`config.mk`:
```
export PLATFORM = ihp-sg13g2
export DESIGN_NAME = flash_bus_ctrl
export DESIGN_NICKNAME = d
export VERILOG_FILES = /design/src/rtl/flash_bus_pkg.sv /design/src/rtl/flash_bus_sync.sv /design/src/rtl/flash_bus_ctrl.sv
export SDC_FILE = /design/constraint.sdc
export NUM_CORES = 1
export LEC_CHECK = 0
export BUFFER_PORTS_ARGS = -buffer_cell sg13g2_buf_4
export CORE_ASPECT_RATIO = 0.9
export CORE_MARGIN = 20
export CORE_UTILIZATION = 47
export CTS_CLUSTER_SIZE = 4
export DETAILED_ROUTE_END_ITERATION = 8
export HOLD_SLACK_MARGIN = 0.15
export PLACE_DENSITY = 0.81
export SETUP_SLACK_MARGIN = 0.4
export SYNTH_ARGS = -nofsm -noshare
export SYNTH_HDL_FRONTEND = slang
export SYNTH_HIERARCHICAL = 1
export SYNTH_SLANG_ARGS = --single-unit
```
`constraint.sdc`:
```
create_clock -name CLK -period 1.33 [get_ports CLK]
set_input_delay 0 -clock CLK [delete_from_list [all_inputs] [get_ports CLK]]
set_output_delay 0 -clock CLK [all_outputs]
set_load 0.005 [all_outputs]
```
`src/rtl/flash_bus_pkg.sv`:
```
// Shared types and constants for the flash bus front end.
package flash_bus_pkg;

    typedef enum logic [1:0] {
        IDLE   = 2'd0,
        STROBE = 2'd1,
        ACK    = 2'd2,
        ERR    = 2'd3
    } state_t;

    localparam logic [1:0]  LONG_SIZE      = 2'b00;
    localparam logic [31:0] BLANK_DATA_DEF = 32'hFFFF_FFFF;
    localparam logic [1:0]  DSACK_32       = 2'b00;
    localparam logic [1:0]  DSACK_NONE     = 2'b11;

endpackage

```
`src/rtl/flash_bus_sync.sv`:
```
// Two-flop synchroniser for asynchronous active-low CPU strobes; resets to 1 (negated).
module flash_bus_sync #(
    parameter int W = 1
) (
    input  logic         CLK,
    input  logic         nRST,
    input  logic [W-1:0] d,
    output logic [W-1:0] q
);

    logic [W-1:0] meta;

    always_ff @(posedge CLK or negedge nRST) begin
        if (!nRST) begin
            meta <= '1;
            q    <= '1;
        end else begin
            meta <= d;
            q    <= meta;
        end
    end

endmodule

```
`src/rtl/flash_bus_ctrl.sv`:
```
// 68030 bus front end for the flash register block: decode, strobe, wait for Term, acknowledge.
// Optional macro FLASH_TIMEOUT_EN adds a STROBE timeout that ends the cycle with a bus error.
module flash_bus_ctrl
    import flash_bus_pkg::*;
#(
    parameter logic [7:0]  BASE_ADDR  = 8'h00,
    parameter int          TIMEOUT    = 64,
    parameter logic [31:0] BLANK_DATA = BLANK_DATA_DEF
) (
    input  logic        CLK,
    input  logic        nRST,
    input  logic        n_AS,
    input  logic        n_DS,
    input  logic        R_W,
    input  logic [1:0]  SIZ,
    input  logic [31:0] ADDR,
    input  logic [31:0] CPU_DATA_IN,
    output logic [31:0] CPU_DATA_OUT,
    output logic        DATA_OE,
    output logic [1:0]  nDSACK,
    output logic        nBERR,
    output logic [23:0] FLASH_ADDR,
    output logic [31:0] FLASH_DATA_IN,
    output logic        FLASH_DATA_RD_,
    output logic        FLASH_DATA_WR,
    input  logic [31:0] FLASH_DATA_OUT,
    input  logic        Term
);

    state_t state, state_nxt;
    logic   s_as, s_ds;
    logic   rw_q;
    logic   qualified, aligned, to_hit;

    flash_bus_sync #(.W(2)) u_sync (
        .CLK  (CLK),
        .nRST (nRST),
        .d    ({n_AS, n_DS}),
        .q    ({s_as, s_ds})
    );

    assign qualified = !s_as && !s_ds && (ADDR[31:24] == BASE_ADDR);
    assign aligned   = (SIZ == LONG_SIZE) && (ADDR[1:0] == 2'b00);

`ifdef FLASH_TIMEOUT_EN
    localparam int             CW      = $clog2(TIMEOUT + 1);
    localparam logic [CW-1:0]  TO_LAST = CW'(TIMEOUT - 1);
    logic [CW-1:0] to_cnt;

    // Held at zero outside STROBE, so every STROBE entry starts from a clean count
    always_ff @(posedge CLK or negedge nRST) begin
        if (!nRST)
            to_cnt <= '0;
        else if (state != STROBE)
            to_cnt <= '0;
        else
            to_cnt <= to_cnt + CW'(1);
    end

    assign to_hit = (state == STROBE) && (to_cnt == TO_LAST);
`else
    assign to_hit = 1'b0;
`endif

    always_ff @(posedge CLK or negedge nRST) begin
        if (!nRST)
            state <= IDLE;
        else
            state <= state_nxt;
    end

    // CPU withdrawing AS beats a same-cycle Term: nobody is left to acknowledge
    always_comb begin
        state_nxt = state;
        case (state)
            IDLE:   if (qualified) state_nxt = aligned ? STROBE : ACK;
            STROBE: begin
                if (s_as)        state_nxt = IDLE;
                else if (Term)   state_nxt = ACK;
                else if (to_hit) state_nxt = ERR;
            end
            ACK:    if (s_as) state_nxt = IDLE;
`ifdef FLASH_TIMEOUT_EN
            ERR:    if (s_as) state_nxt = IDLE;
`endif
            default: state_nxt = IDLE;
        endcase
    end

    always_comb begin
        FLASH_DATA_RD_ = !((state == STROBE) && rw_q);
        FLASH_DATA_WR  = (state == STROBE) && !rw_q;
        nDSACK         = (state == ACK) ? DSACK_32 : DSACK_NONE;
        DATA_OE        = (state == ACK) && rw_q;
`ifdef FLASH_TIMEOUT_EN
        nBERR          = (state != ERR);
`else
        nBERR          = 1'b1;
`endif
    end

    always_ff @(posedge CLK or negedge nRST) begin
        if (!nRST) begin
            rw_q          <= 1'b1;
            FLASH_ADDR    <= '0;
            FLASH_DATA_IN <= '0;
            CPU_DATA_OUT  <= '0;
        end else if (state == IDLE && qualified) begin
            rw_q       <= R_W;
            FLASH_ADDR <= ADDR[23:0];
            if (!R_W)
                FLASH_DATA_IN <= CPU_DATA_IN;
            if (R_W && !aligned)
                CPU_DATA_OUT <= BLANK_DATA;
        end else if (state == STROBE && !s_as && Term && rw_q) begin
            CPU_DATA_OUT <= FLASH_DATA_OUT;
        end
    end

endmodule
```
## Word-level counts from Yosys, hierarchy flattened

Cells that the tools add are included.

| word-level totals | value |
|---|---|
| bits in registers | 95 |
| input bits | 104 |
| output and inout port bits | 94 |
| word-level logic and storage cells | 48 |

| cells by class | value |
|---|---|
| equal/unequal tests | 6 |
| multiplexer cells | 10 |
| bitwise gates (word level) | 1 |
| reduce and logical (&&, ||, !) cells | 24 |

Operators with widths:

| cell | number |
|---|---|
| $mux W32 | 3 |
| $mux W2 | 6 |
| $logic_and A1 B1 Y1 | 11 |
| $logic_not A8 Y1 | 1 |
| $logic_not A2 Y1 | 3 |
| $pmux W2 S3 | 1 |
| $logic_not A1 Y1 | 5 |
| $ne A2 B1 Y1 const B | 2 |
| $reduce_and A2 Y1 | 2 |
| $ne A3 B2 Y1 const B | 1 |
| $reduce_and A3 Y1 | 1 |
| $eq A2 B1 Y1 const B | 1 |
| $eq A2 B2 Y1 const B | 1 |
| $ne A2 B2 Y1 const B | 1 |
| $reduce_bool A2 Y1 | 1 |
| $not A1 Y1 | 1 |

## Longest topological paths before layout

Gate-level depths: netlist of run 1.

| depth | value |
|---|---|
| depth after elaboration | 6 |
| mapped depth | 8 |
| mapped depth without buffers | 5 |

## Hierarchy

Netlist of run 1, hierarchy kept.

Modules (own cells, without submodules):

| module | times used | cells each | area each (µm²) | sequential area each (µm²) |
|---|---|---|---|---|
| flash_bus_ctrl | 1 | 290 | 6698.7 | 4458.0 |
| flash_bus_sync | 1 | 8 | 225.0 | 196.0 |

## Worst setup path before layout of run 1

No wires, ideal clock.

| timing path | value |
|---|---|
| path kind | reg2reg |
| start point | register u_sync.q[0] |
| end point | register CPU_DATA_OUT[0] |
| library setup time | 119 ps |
| arrival time | 974 ps |
| data required time | 1211 ps |
| slack | 237 ps |
| stages on the path, launching flop included | 9 |
| path buffers | 3 |
| clock period less this slack | 1093 ps |
| path through | dfrbpq_1 -> inv_2 -> nor4_1 -> nand3_1 -> buf_4 -> or4_1 -> buf_2 -> buf_4 -> nand3_1 |

| between the ends | value |
|---|---|
| longest elaborated chain between the ends | 6 |
| elaborated cells between the ends (all ways) | 8 |
| classes of those cells | 1 x eq/ne; 1 x mux; 6 x reduce/logical |

Ends and longest elaborated chain:

| element | line | RTL |
|---|---|---|
| from (decl) | flash_bus_sync.sv:8 | `output logic [W-1:0] q` |
| from (signal assigned) | flash_bus_sync.sv:19 | `q <= meta;` |
| $logic_not A1 Y1 (*) | flash_bus_ctrl.sv:42 | `assign qualified = !s_as && !s_ds && (ADDR[31:24] == BASE_ADDR);` |
| $logic_and A1 B1 Y1 (*) (2 in series) | flash_bus_ctrl.sv:42 |  |
| $logic_and A1 B1 Y1 (*) | flash_bus_ctrl.sv:108 | `end else if (state == IDLE && qualified) begin` |
| $ne A2 B1 Y1 (no source line) / $reduce_bool A2 Y1 (equally long branches) | - |  |
| $reduce_and A2 Y1 (no source line) | - |  |
| to (signal assigned) | flash_bus_ctrl.sv:107 | `CPU_DATA_OUT <= '0;` |
| to (signal assigned) | flash_bus_ctrl.sv:114 | `CPU_DATA_OUT <= BLANK_DATA;` |
| to (signal assigned) | flash_bus_ctrl.sv:116 | `CPU_DATA_OUT <= FLASH_DATA_OUT;` |
| to (decl) | flash_bus_ctrl.sv:18 | `output logic [31:0] CPU_DATA_OUT,` |

Every way passes the cells marked *; elsewhere a longest branch is shown, timed or not.
A chain may end at the register's enable or synchronous reset.

## Final worst setup path of run 1

| timing path | value |
|---|---|
| start point | register u_sync.q[1] |
| end point | register CPU_DATA_OUT[26] |

| between the ends | value |
|---|---|
| longest elaborated chain between the ends | 6 |
| elaborated cells between the ends (all ways) | 11 |
| classes of those cells | 1 x eq/ne; 1 x mux; 9 x reduce/logical |

Ends and longest elaborated chain:

| element | line |
|---|---|
| $logic_not A1 Y1 (*) | flash_bus_ctrl.sv:42, flash_bus_ctrl.sv:115 |
| $logic_and A1 B1 Y1, on equally long branches (2 in series) | flash_bus_ctrl.sv:42, flash_bus_ctrl.sv:115 |
| $logic_and A1 B1 Y1, on equally long branches | flash_bus_ctrl.sv:108, flash_bus_ctrl.sv:115 |
| $ne A2 B1 Y1 (no source line) / $reduce_bool A2 Y1 (equally long branches) | - |
| $reduce_and A2 Y1 (no source line) | - |

Marks and branches as above.

==> results of run 1 <==
## logic make-up (layout without fill, tap and decap cells)
kind of cell | count (synthesis) | after routing | synth area share
AO/OA/AOI/OAI | 3 | 3 | 0.00419
buffers and inverters | 27 | 389 | 0.0356
flip-flops | 95 | 95 | 0.672
multiplexers | 56 | 56 | 0.147
other | 1 | 1 | 0.00105
AND/OR/NAND/NOR | 116 | 116 | 0.140
## how the worst min path moves through the flow
| stage | end | slack (ns) | cells past startpoint | startpoint |
|---|---|---|---|---|
| floorplan | u_sync/meta[0] | 0.05 | 1 | n_DS |
| global placement | u_sync/meta[1] | 0.12 | 2 | n_AS |
| detailed placement | u_sync/meta[0] | 0.12 | 2 | n_DS |
| CTS | rw_q | -0.009 | 5 | ADDR[31] |
| global route | rw_q | 0.03 | 5 | ADDR[26] |
| finish | rw_q | 0.04 | 5 | ADDR[26] |
## registers in the layout, summed over array words and instances (netlist names)
name           count
u_sync/q           2
FLASH_ADDR        24
u_sync/meta        2
state              2
FLASH_DATA_IN     32
CPU_DATA_OUT      32
rw_q               1
## Yosys cell counts
master,count,share of area
a22oi_1,1,0.0016
and2_1,1,0.0013
buf_1,10,0.010
buf_2,3,0.0039
buf_4,7,0.015
dfrbpq_1,95,0.67
inv_1,3,0.0024
inv_2,4,0.0042
mux2_1,56,0.15
nand2_1,67,0.070
nand2b_1,5,0.0066
nand3_1,34,0.045
nor2_1,1,0.0010
nor2b_1,1,0.0013
nor4_1,3,0.0047
nor4_2,2,0.0063
o21ai_1,2,0.0026
or4_1,2,0.0042
tiehi,1,0.0010
## metrics by stage
step	TNS, ns	total power (W)	cell area, sq um	util
CTS	0	0.00630	12300	0.880
finish	0	0.00634	12600	0.898
detailed placement	0	0.00441	9920	0.708
global route	-0.447	0.00650	12600	0.898
floorplan	0	0.00407	7050	-
global placement	0	0.00440	9920	0.708
## worst max-delay path: cells and delay by family, from the launching register on
kind,cells,cell delay (ns)
simple gates,4,0.73
buf+inv,3,0.26
flops,1,0.19
## area by class of cell
type                    count  area, sq um
clock buffers              30          486
clock inverters             1         5.44
fillers                   338         1430
inverters                   7         45.4
multi-input cells         175         2050
flip-flops and latches     95         4660
tie cells                   1         7.26
repair buffers            351         5310
## layer usage
| layer | wire length (um) | share of wire | vias to the layer above | GRT usage |
|---|---|---|---|---|
| Metal5 | 12 | 0.00052 | - | 0 |
| Metal3 | 9780 | 0.42 | 133 | 0.170 |
| Metal1 | - | - | 1807 | - |
| Metal2 | 12500 | 0.54 | 1794 | 0.294 |
| Metal4 | 858 | 0.037 | 3 | 0.00142 |
## repair_timing
| item | 4_1_cts | 5_1_grt |
|---|---|---|
| setup endpoints to repair | 90 | 96 |
| resized for setup | 36 | 29 |
| setup buffers | 10 | 8 |
| pin swaps | 4 | 4 |
| endpoints found under the hold margin | 124 | 1 |
## power by group
part,switching [W],internal [W]
clock network,0.000741,0.00102
logic,0.000180,0.000407
registers,0.0000388,0.00395
==> run_results.csv, run 1 <==
group,metric,value,unit
status,status,"complete, but fails checks",
status,violations,"fanout limit",
global_route,grt_antenna_before_repair,0,
place,gp_congestion,0.620,
drt,antenna_left,0,
floorplanning,nWellTaps,0,
cts,cts_tree,"built",
synthesis,ys_warn_count,4,
timing,max_freq,0.763,GHz
critical_path,crit_path_start_kind,"flip-flop",
floorplanning,dieArea,0.0261,sq mm
critical_path,cpMaxStageDelayCell,"or4_1",
synthesis,syn-cell-area,0.00692,sq mm
global_route,grt_overflow_total,0,
critical_path,cp-startpoint,"u_sync/q[1]",
synthesis,synth.distinct_cells,19,
timing,drv_fanout,1,
cts,hold_buffers,94,
global_route,grt.total_usage,0.112,
critical_path,path_max_fanout,3,
power,ir_drop,0.00378,V
worst_hold_path,hold_class,"input pin to flip-flop",
layout,layout-drive-gt1-share,0.389,
floorplanning,coreArea,0.0140,sq mm
layout,layout.cells.non_filler,660,
drt,first_pass_iters,4,
floorplanning,die_x,168,um
layout,mostFrequentLayoutCells,"199 x buf_4, 94 x dlygate4sd3_1, 93 x dfrbpq_1, 66 x nand2_1, 56 x mux2_1",
critical_path,critical_path_required,1.54,ns
layout,fin_nets,752,
global_route,grt_pass1_wl,31.6,mm
synthesis,synth.net_count,402,
critical_path,r2r_start,"u_sync/q[1]",
critical_path,max_stage_delay,0.32,ns
critical_path,crit_arrival,1.52,ns
synthesis,syn-instance-count,298,
drt,drt_iter0_drc,244,
floorplanning,die_y,155,um
synthesis,avgSynthCellArea,23.2,sq um
global_route,grt_pass1_vias,3845,
timing,hold_violations,0,
cts,clkLatencyLatePin,0.34,ns
layout,diodes,0,
floorplanning,start_util,0.495,
synthesis,yosysSeqAreaShare,0.672,
critical_path,cp_common_cell,"nand3_1",
cts,cts_buffers,17,
timing,tightestPinTransition,0.377,ns
cts,cts.clk_slew.worst_paths,0.04,ns
timing,min_period_over_period,0.985,
layout,final_common_cell,"buf_4",
timing,setup_ws,0.0200,ns
place,place_hpwl,14.0,mm
drt,drc,0,
global_route,grt_max_degree,17,
drt,wl_per_cell,35.0,um
timing,skew,0.00398,ns
timing,setup_viol,0,
power,leakagePower,259,nW
cts,clock_path_buffers,2,
place,dp_cells,517,
floorplanning,io_pins,198,
critical_path,cp_cell_sequence,"inv_2 -> nor4_2 -> nand3_1 -> or4_1 -> buf_2 -> buf_8 -> nand3_1",
drt,dr_total_vias,3737,
layout,area_delta_synth_final,81.4,%
critical_path,r2r_cells,7,
critical_path,r2r_end,"CPU_DATA_OUT[26]",
place,place_ws,0.122,ns
timing,relSlewSlack,0.850,
critical_path,regToRegSetupSlack,0.02,ns
place,numPortBuffers,196,
timing,hold_slack,0.0415,ns
timing,report.final.slew_viol_count,0,
cts,clock_sinks,95,
drt,drt_wl_total,23.1,mm
critical_path,critPathKind,"flip-flop to flip-flop",
cts,clock_tree.root_cell,"buf_4",
power,power_density,505,mW/mm^2
flow_run,timing.max_cap.violations,0,
timing,period_needed,1.31,ns
critical_path,crit_end,"CPU_DATA_OUT[26]",
timing,rsz0062_at_grt,"yes",
drt,vias_per_cell,5.66,
critical_path,endpoint_kind,"flip-flop",
floorplanning,num_rows,29,
synthesis,synth.ff_latch_count,95,
cts,htreeDepth,4,
(Power assumes the default switching activity.)
==> inputs of run 2 (changes only) <==
Clock period 1.33 ns to 1.28 ns, I/O delays scaled along.
==> run 2 against run 1 <==
Compared with the run above: the run ends with fanout limit, setup timing unresolved; cell area is 0.30% lower; sequential power is 4% higher; power is 4.7% higher; register-to-register slack worse by 0.06 ns; flip-flop and latch count stayed put; worst hold slack better by 0.13 ns; count of clock-buffer cells in the layout stayed put; die area stayed put; clock skew is 0.0039 ns higher; critical endpoint is now CPU_DATA_OUT[23]; largest cell class unchanged.
==> run_results.csv, run 2 (same netlist as run 1, synthesis figures left out) <==
group,metric,value,unit
cts,htreeDepth,4,
critical_path,path_max_fanout,8,
drt,drt_wl_total,24.4,mm
layout,final_common_cell,"buf_4",
layout,layout.cells.non_filler,663,
drt,wl_metal3,9.96,mm
status,status,"complete, but fails checks",
flow_run,timing.max_cap.violations,0,
timing,period_needed,1.32,ns
power,p_clk_frac,0.282,
worst_hold_path,hold_class,"input pin to flip-flop",
drt,antenna_left,0,
place,place_ws,0.0462,ns
layout,mostFrequentLayoutCells,"195 x buf_4, 97 x dlygate4sd3_1, 92 x dfrbpq_1, 66 x nand2_1, 56 x mux2_1",
cts,clkLatencyLatePin,0.35,ns
place,place_area,0.00993,sq mm
layout,final_util,0.895,
floorplanning,die_y,155,um
floorplanning,coreArea,0.0140,sq mm
power,ir_drop,0.00676,V
power,pwr-share-comb,0.093,
global_route,grt_overflow_total,0,
timing,hold_violations,0,
cts,cts_tree,"built",
status,violations,"fanout limit, setup timing",
floorplanning,start_util,0.495,
layout,reg_top3,"CPU_DATA_OUT x32, FLASH_DATA_IN x32, FLASH_ADDR x24",
timing,setup_viol,33,
cts,clock_sinks,95,
critical_path,crit_arrival,1.54,ns
layout,layout-drive-gt1-share,0.382,
timing,max_freq,0.759,GHz
power,power_density,530,mW/mm^2
cts,cts_buffers,17,
layout,area_delta_synth_final,80.9,%
critical_path,critical_path_required,1.50,ns
drt,dr_total_vias,3928,
drt,wl_metal4,1.67,mm
power,leakagePower,261,nW
power,swShare,0.157,
power,power_frac_seq,0.625,
floorplanning,num_rows,29,
place,gp_congestion,0.612,
global_route,grt_pass1_wl,32.0,mm
cts,clock_path_buffers,2,
timing,skew,0.00786,ns
layout,fin_area,0.0125,sq mm
global_route,grt_antenna_before_repair,0,
drt,drt_iter0_drc,281,
global_route,grt_pass1_vias,3919,
drt,drc,0,
critical_path,critPathKind,"flip-flop to flip-flop",
cts,clock_tree.root_cell,"buf_4",
timing,tightestPinTransition,0.380,ns
drt,wl_per_cell,36.7,um
timing,relSlewSlack,0.848,
drt,dr.max_layer_used,"Metal5",
timing,rsz0062_at_grt,"yes",
floorplanning,dieArea,0.0261,sq mm
layout,fin_nets,755,
floorplanning,die_x,168,um
timing,setup_tns,-0.612,ns
global_route,grt_max_degree,17,
critical_path,endpoint_kind,"flip-flop",
global_route,grt.total_usage,0.113,
place,numPortBuffers,196,
drt,wl_metal2,12.6,mm
layout,diodes,0,
floorplanning,nWellTaps,0,
timing,min_period_over_period,1.03,
power,p_int,0.00560,W
drt,first_pass_iters,5,
place,place_hpwl,14.0,mm
cts,cts.clk_slew.worst_paths,0.04,ns
floorplanning,io_pins,198,
critical_path,crit_path_start_kind,"flip-flop",
power,switching_power,0.00104,W
timing,report.final.slew_viol_count,0,
place,dp_cells,520,
timing,setup_ws,-0.0378,ns
drt,vias_per_cell,5.92,
timing,drv_fanout,1,
## run 2: cell types whose count changed in the layout (fill, tap and decap cells not counted)
cell,delta
nand2b_2,-2
buf_4,-4
dlygate4sd3_1,+3
buf_8,+4
buf_16,-3
dfrbpq_1,-1
buf_1,+3
dfrbpq_2,+1
nand2b_1,+2
## run 2: final cells by class
class	count	area, sq um
multi-input cells	175	2040
fillers	344	1470
clock buffers	30	486
tie cells	1	7.26
inverters	7	45.4
repair buffers	354	5280
flip-flops and latches	95	4660
clock inverters	1	5.44
## run 2: through the flow
| stage | hold slack, ns | total power, W |
|---|---|---|
| 2_1_floorplan | 0.0478 | 0.00423 |
| 3_3_place_gp | 0.122 | 0.00457 |
| 3_5_place_dp | 0.123 | 0.00458 |
| 4_1_cts | 0.00693 | 0.00655 |
| 5_1_grt | 0.151 | 0.00680 |
| 6_report | 0.168 | 0.00664 |
## run 2: critical path, stage by stage (launching register included)
cell,delay (ns)
dfrbpq_2,0.21
nor4_2,0.18
nand3_1,0.17
buf_2,0.13
or4_1,0.24
buf_8,0.12
buf_8,0.09
nand3_1,0.06
## run 2: timing repair
action	CTS	global route
endpoints found under the setup margin	94	96
resized for setup	37	16
endpoints found under the hold margin	115	3
setup buffers	10	5
pin swaps	4	1
hold buffers	94	3
## run 2: per-layer routing
metal / GRT usage / vias up
Metal1: - / 1802
Metal4: 0.00885 / 12
Metal3: 0.171 / 206
Metal2: 0.289 / 1908
Metal5: 0 / -
## run 2: final timing paths
path,from,to,slack (ns),cells after the start
max,state[1],CPU_DATA_OUT[23],-0.04,7
min,R_W,CPU_DATA_OUT[11],0.17,6
max reg2reg,state[1],CPU_DATA_OUT[23],-0.04,7
min reg2reg,u_sync/meta[0],u_sync/q[0],0.19,0
max in group asynchronous,nRST,FLASH_DATA_IN[10],0.48,4
min in group asynchronous,nRST,CPU_DATA_OUT[0],0.26,2
## run 2: power groups by stage
stage / sequential [W] / combinational (W) / clock, W
finish: 0.00415 / 0.000617 / 0.00187
global route: 0.00415 / 0.000649 / 0.00200
CTS: 0.00414 / 0.000581 / 0.00183
detailed placement: 0.00419 / 0.000395 / 0
global placement: 0.00418 / 0.000387 / 0
floorplan: 0.00418 / 0.0000513 / 0
==> inputs of run 3 (changes only) <==
Settings changed: CELL_PAD_IN_SITES_DETAIL_PLACEMENT from default to 1, CELL_PAD_IN_SITES_GLOBAL_PLACEMENT from default to 2, CORE_UTILIZATION 47 to 31, PLACE_DENSITY 0.81 to default, PLACE_DENSITY_LB_ADDON from default to 0.1.
==> run 3 against run 2 <==
Compared with the run above: the flow finishes with violations (fanout limit); sequential share of layout area is 1.7 points lower; cell area is 4.8% higher; combinational power is 4.4% lower; cell count is 2.3% higher; count of clock-buffer cells in the layout is 1 higher; via count is 13% lower; non-clock buffer count is 14 higher; clock power is 56% higher; flip-flop and latch count stayed put; critical endpoint is now CPU_DATA_OUT[9].
==> run_results.csv, run 3 (same netlist as run 1, synthesis figures left out) <==
group,metric,value,unit
place,numPortBuffers,196,
timing,setup_tns,0,ns
cts,clock_path_buffers,2,
status,status,"complete, but fails checks",
layout,mostFrequentLayoutCells,"203 x buf_4, 95 x dlygate4sd3_1, 93 x dfrbpq_1, 65 x nand2_1",
critical_path,path_max_fanout,4,
timing,relSlewSlack,0.902,
timing,drv_fanout,1,
status,violations,"fanout limit",
layout,fin_nets,769,
power,ir_drop,0.0174,V
drt,wl_per_cell,30.5,um
global_route,grt_pass1_wl,29.9,mm
power,power_density,583,mW/mm^2
timing,report.final.slew_viol_count,0,
layout,layout-drive-gt1-share,0.388,
timing,max_freq,0.872,GHz
global_route,grt_antenna_before_repair,0,
floorplanning,start_util,0.324,
timing,period_needed,1.15,ns
place,place_area,0.00997,sq mm
layout,fin_area,0.0131,sq mm
layout,final_common_cell,"buf_4",
worst_hold_path,hold_class,"input pin to flip-flop",
floorplanning,die_y,182,um
critical_path,endpoint_kind,"flip-flop",
power,leakagePower,612,nW
place,place_hpwl,15.3,mm
cts,clkLatencyLatePin,0.31,ns
critical_path,crit_arrival,1.32,ns
drt,drc,0,
timing,skew,0.0145,ns
drt,antenna_left,0,
drt,dr_total_vias,3410,
layout,nFillCells,1207,
layout,reg_top3,"CPU_DATA_OUT x32, FLASH_DATA_IN x32, FLASH_ADDR x24",
layout,layout.cells.non_filler,678,
floorplanning,nWellTaps,0,
cts,cts_buffers,17,
drt,first_pass_iters,4,
flow_run,timing.max_cap.violations,0,
floorplanning,io_pins,198,
cts,clock_sinks,95,
critical_path,crit_path_start_kind,"flip-flop",
timing,hold_violations,0,
place,gp_congestion,0.558,
cts,htreeDepth,4,
global_route,grt_overflow_total,0,
floorplanning,dieArea,0.0359,sq mm
critical_path,critical_path_required,1.45,ns
global_route,grt.total_usage,0.0758,
drt,vias_per_cell,5.03,
place,dp_cells,524,
floorplanning,die_x,198,um
drt,drt_iter0_drc,129,
floorplanning,num_rows,36,
timing,setup_viol,0,
layout,area_delta_synth_final,89.6,%
drt,drt_wl_total,20.7,mm
layout,diodes,0,
cts,clock_tree.root_cell,"buf_8",
floorplanning,coreArea,0.0214,sq mm
cts,cts_tree,"built",
critical_path,critPathKind,"flip-flop to flip-flop",
cts,cts.clk_slew.worst_paths,0.03,ns
timing,min_period_over_period,0.896,
timing,rsz0062_at_grt,"yes",
global_route,grt_pass1_vias,3901,
global_route,grt_max_degree,17,
timing,tightestPinTransition,0.245,ns
-- run 3: path summary, 6_finish.rpt --
| kind | start | end | slack, ns | depth (start not counted) |
|---|---|---|---|---|
| max | state[1] | CPU_DATA_OUT[9] | 0.13 | 8 |
| min | Term | CPU_DATA_OUT[26] | 0.12 | 5 |
| max reg2reg | state[1] | CPU_DATA_OUT[9] | 0.13 | 8 |
| min reg2reg | u_sync/meta[1] | u_sync/q[1] | 0.19 | 0 |
| max in group asynchronous | nRST | FLASH_ADDR[22] | 0.51 | 4 |
| min in group asynchronous | nRST | FLASH_ADDR[2] | 0.30 | 2 |
-- run 3: what timing repair did --
action	CTS	global route
setup buffers	14	13
endpoints found under the setup margin	92	96
hold buffers	94	1
endpoints found under the hold margin	116	2
pin swaps	3	6
resized for setup	39	29
-- run 3: area by class of cell --
type	instances	area, sq um	area share
Inverter	7	45.4	0.00346
Tie cell	1	7.26	0.000553
Timing Repair Buffer	368	5510	0.420
Clock buffer	31	851	0.0648
Clock inverter	1	5.44	0.000415
Multi-Input combinational cell	175	2050	0.156
Sequential cell	95	4660	0.355
-- run 3: worst max-delay path, stage by stage, from the launching register on --
cell,delay (ns)
dfrbpq_2,0.19
nor4_2,0.14
nand3_1,0.13
buf_1,0.09
or4_1,0.21
buf_1,0.08
buf_4,0.08
buf_8,0.07
nand3_1,0.03
-- run 3: layer usage --
metal	GRT usage	vias to the layer above	routed length (um)
Metal1	-	1834	-
Metal2	0.194	1553	11700
Metal3	0.118	23	8860
Metal4	0	0	115
Metal5	0	-	0
-- run 3: stage by stage --
| stage | hold slack (ns) | total power, W | worst slack [ns] | utilization |
|---|---|---|---|---|
| after floorplan | 0.0478 | 0.00423 | 0.206 | - |
| after global placement | 0.122 | 0.00458 | 0.0376 | 0.467 |
| after detailed placement | 0.123 | 0.00459 | 0.0173 | 0.467 |
| after CTS | 0.125 | 0.00771 | 0.176 | 0.596 |
| after global routing | 0.112 | 0.00787 | 0.0457 | 0.615 |
| final | 0.119 | 0.00765 | 0.133 | 0.615 |
-- run 3: power by group --
group / internal [W] / switching [W]
clock network: 0.00200 / 0.000917
logic: 0.000426 / 0.000164
registers: 0.00412 / 0.0000338
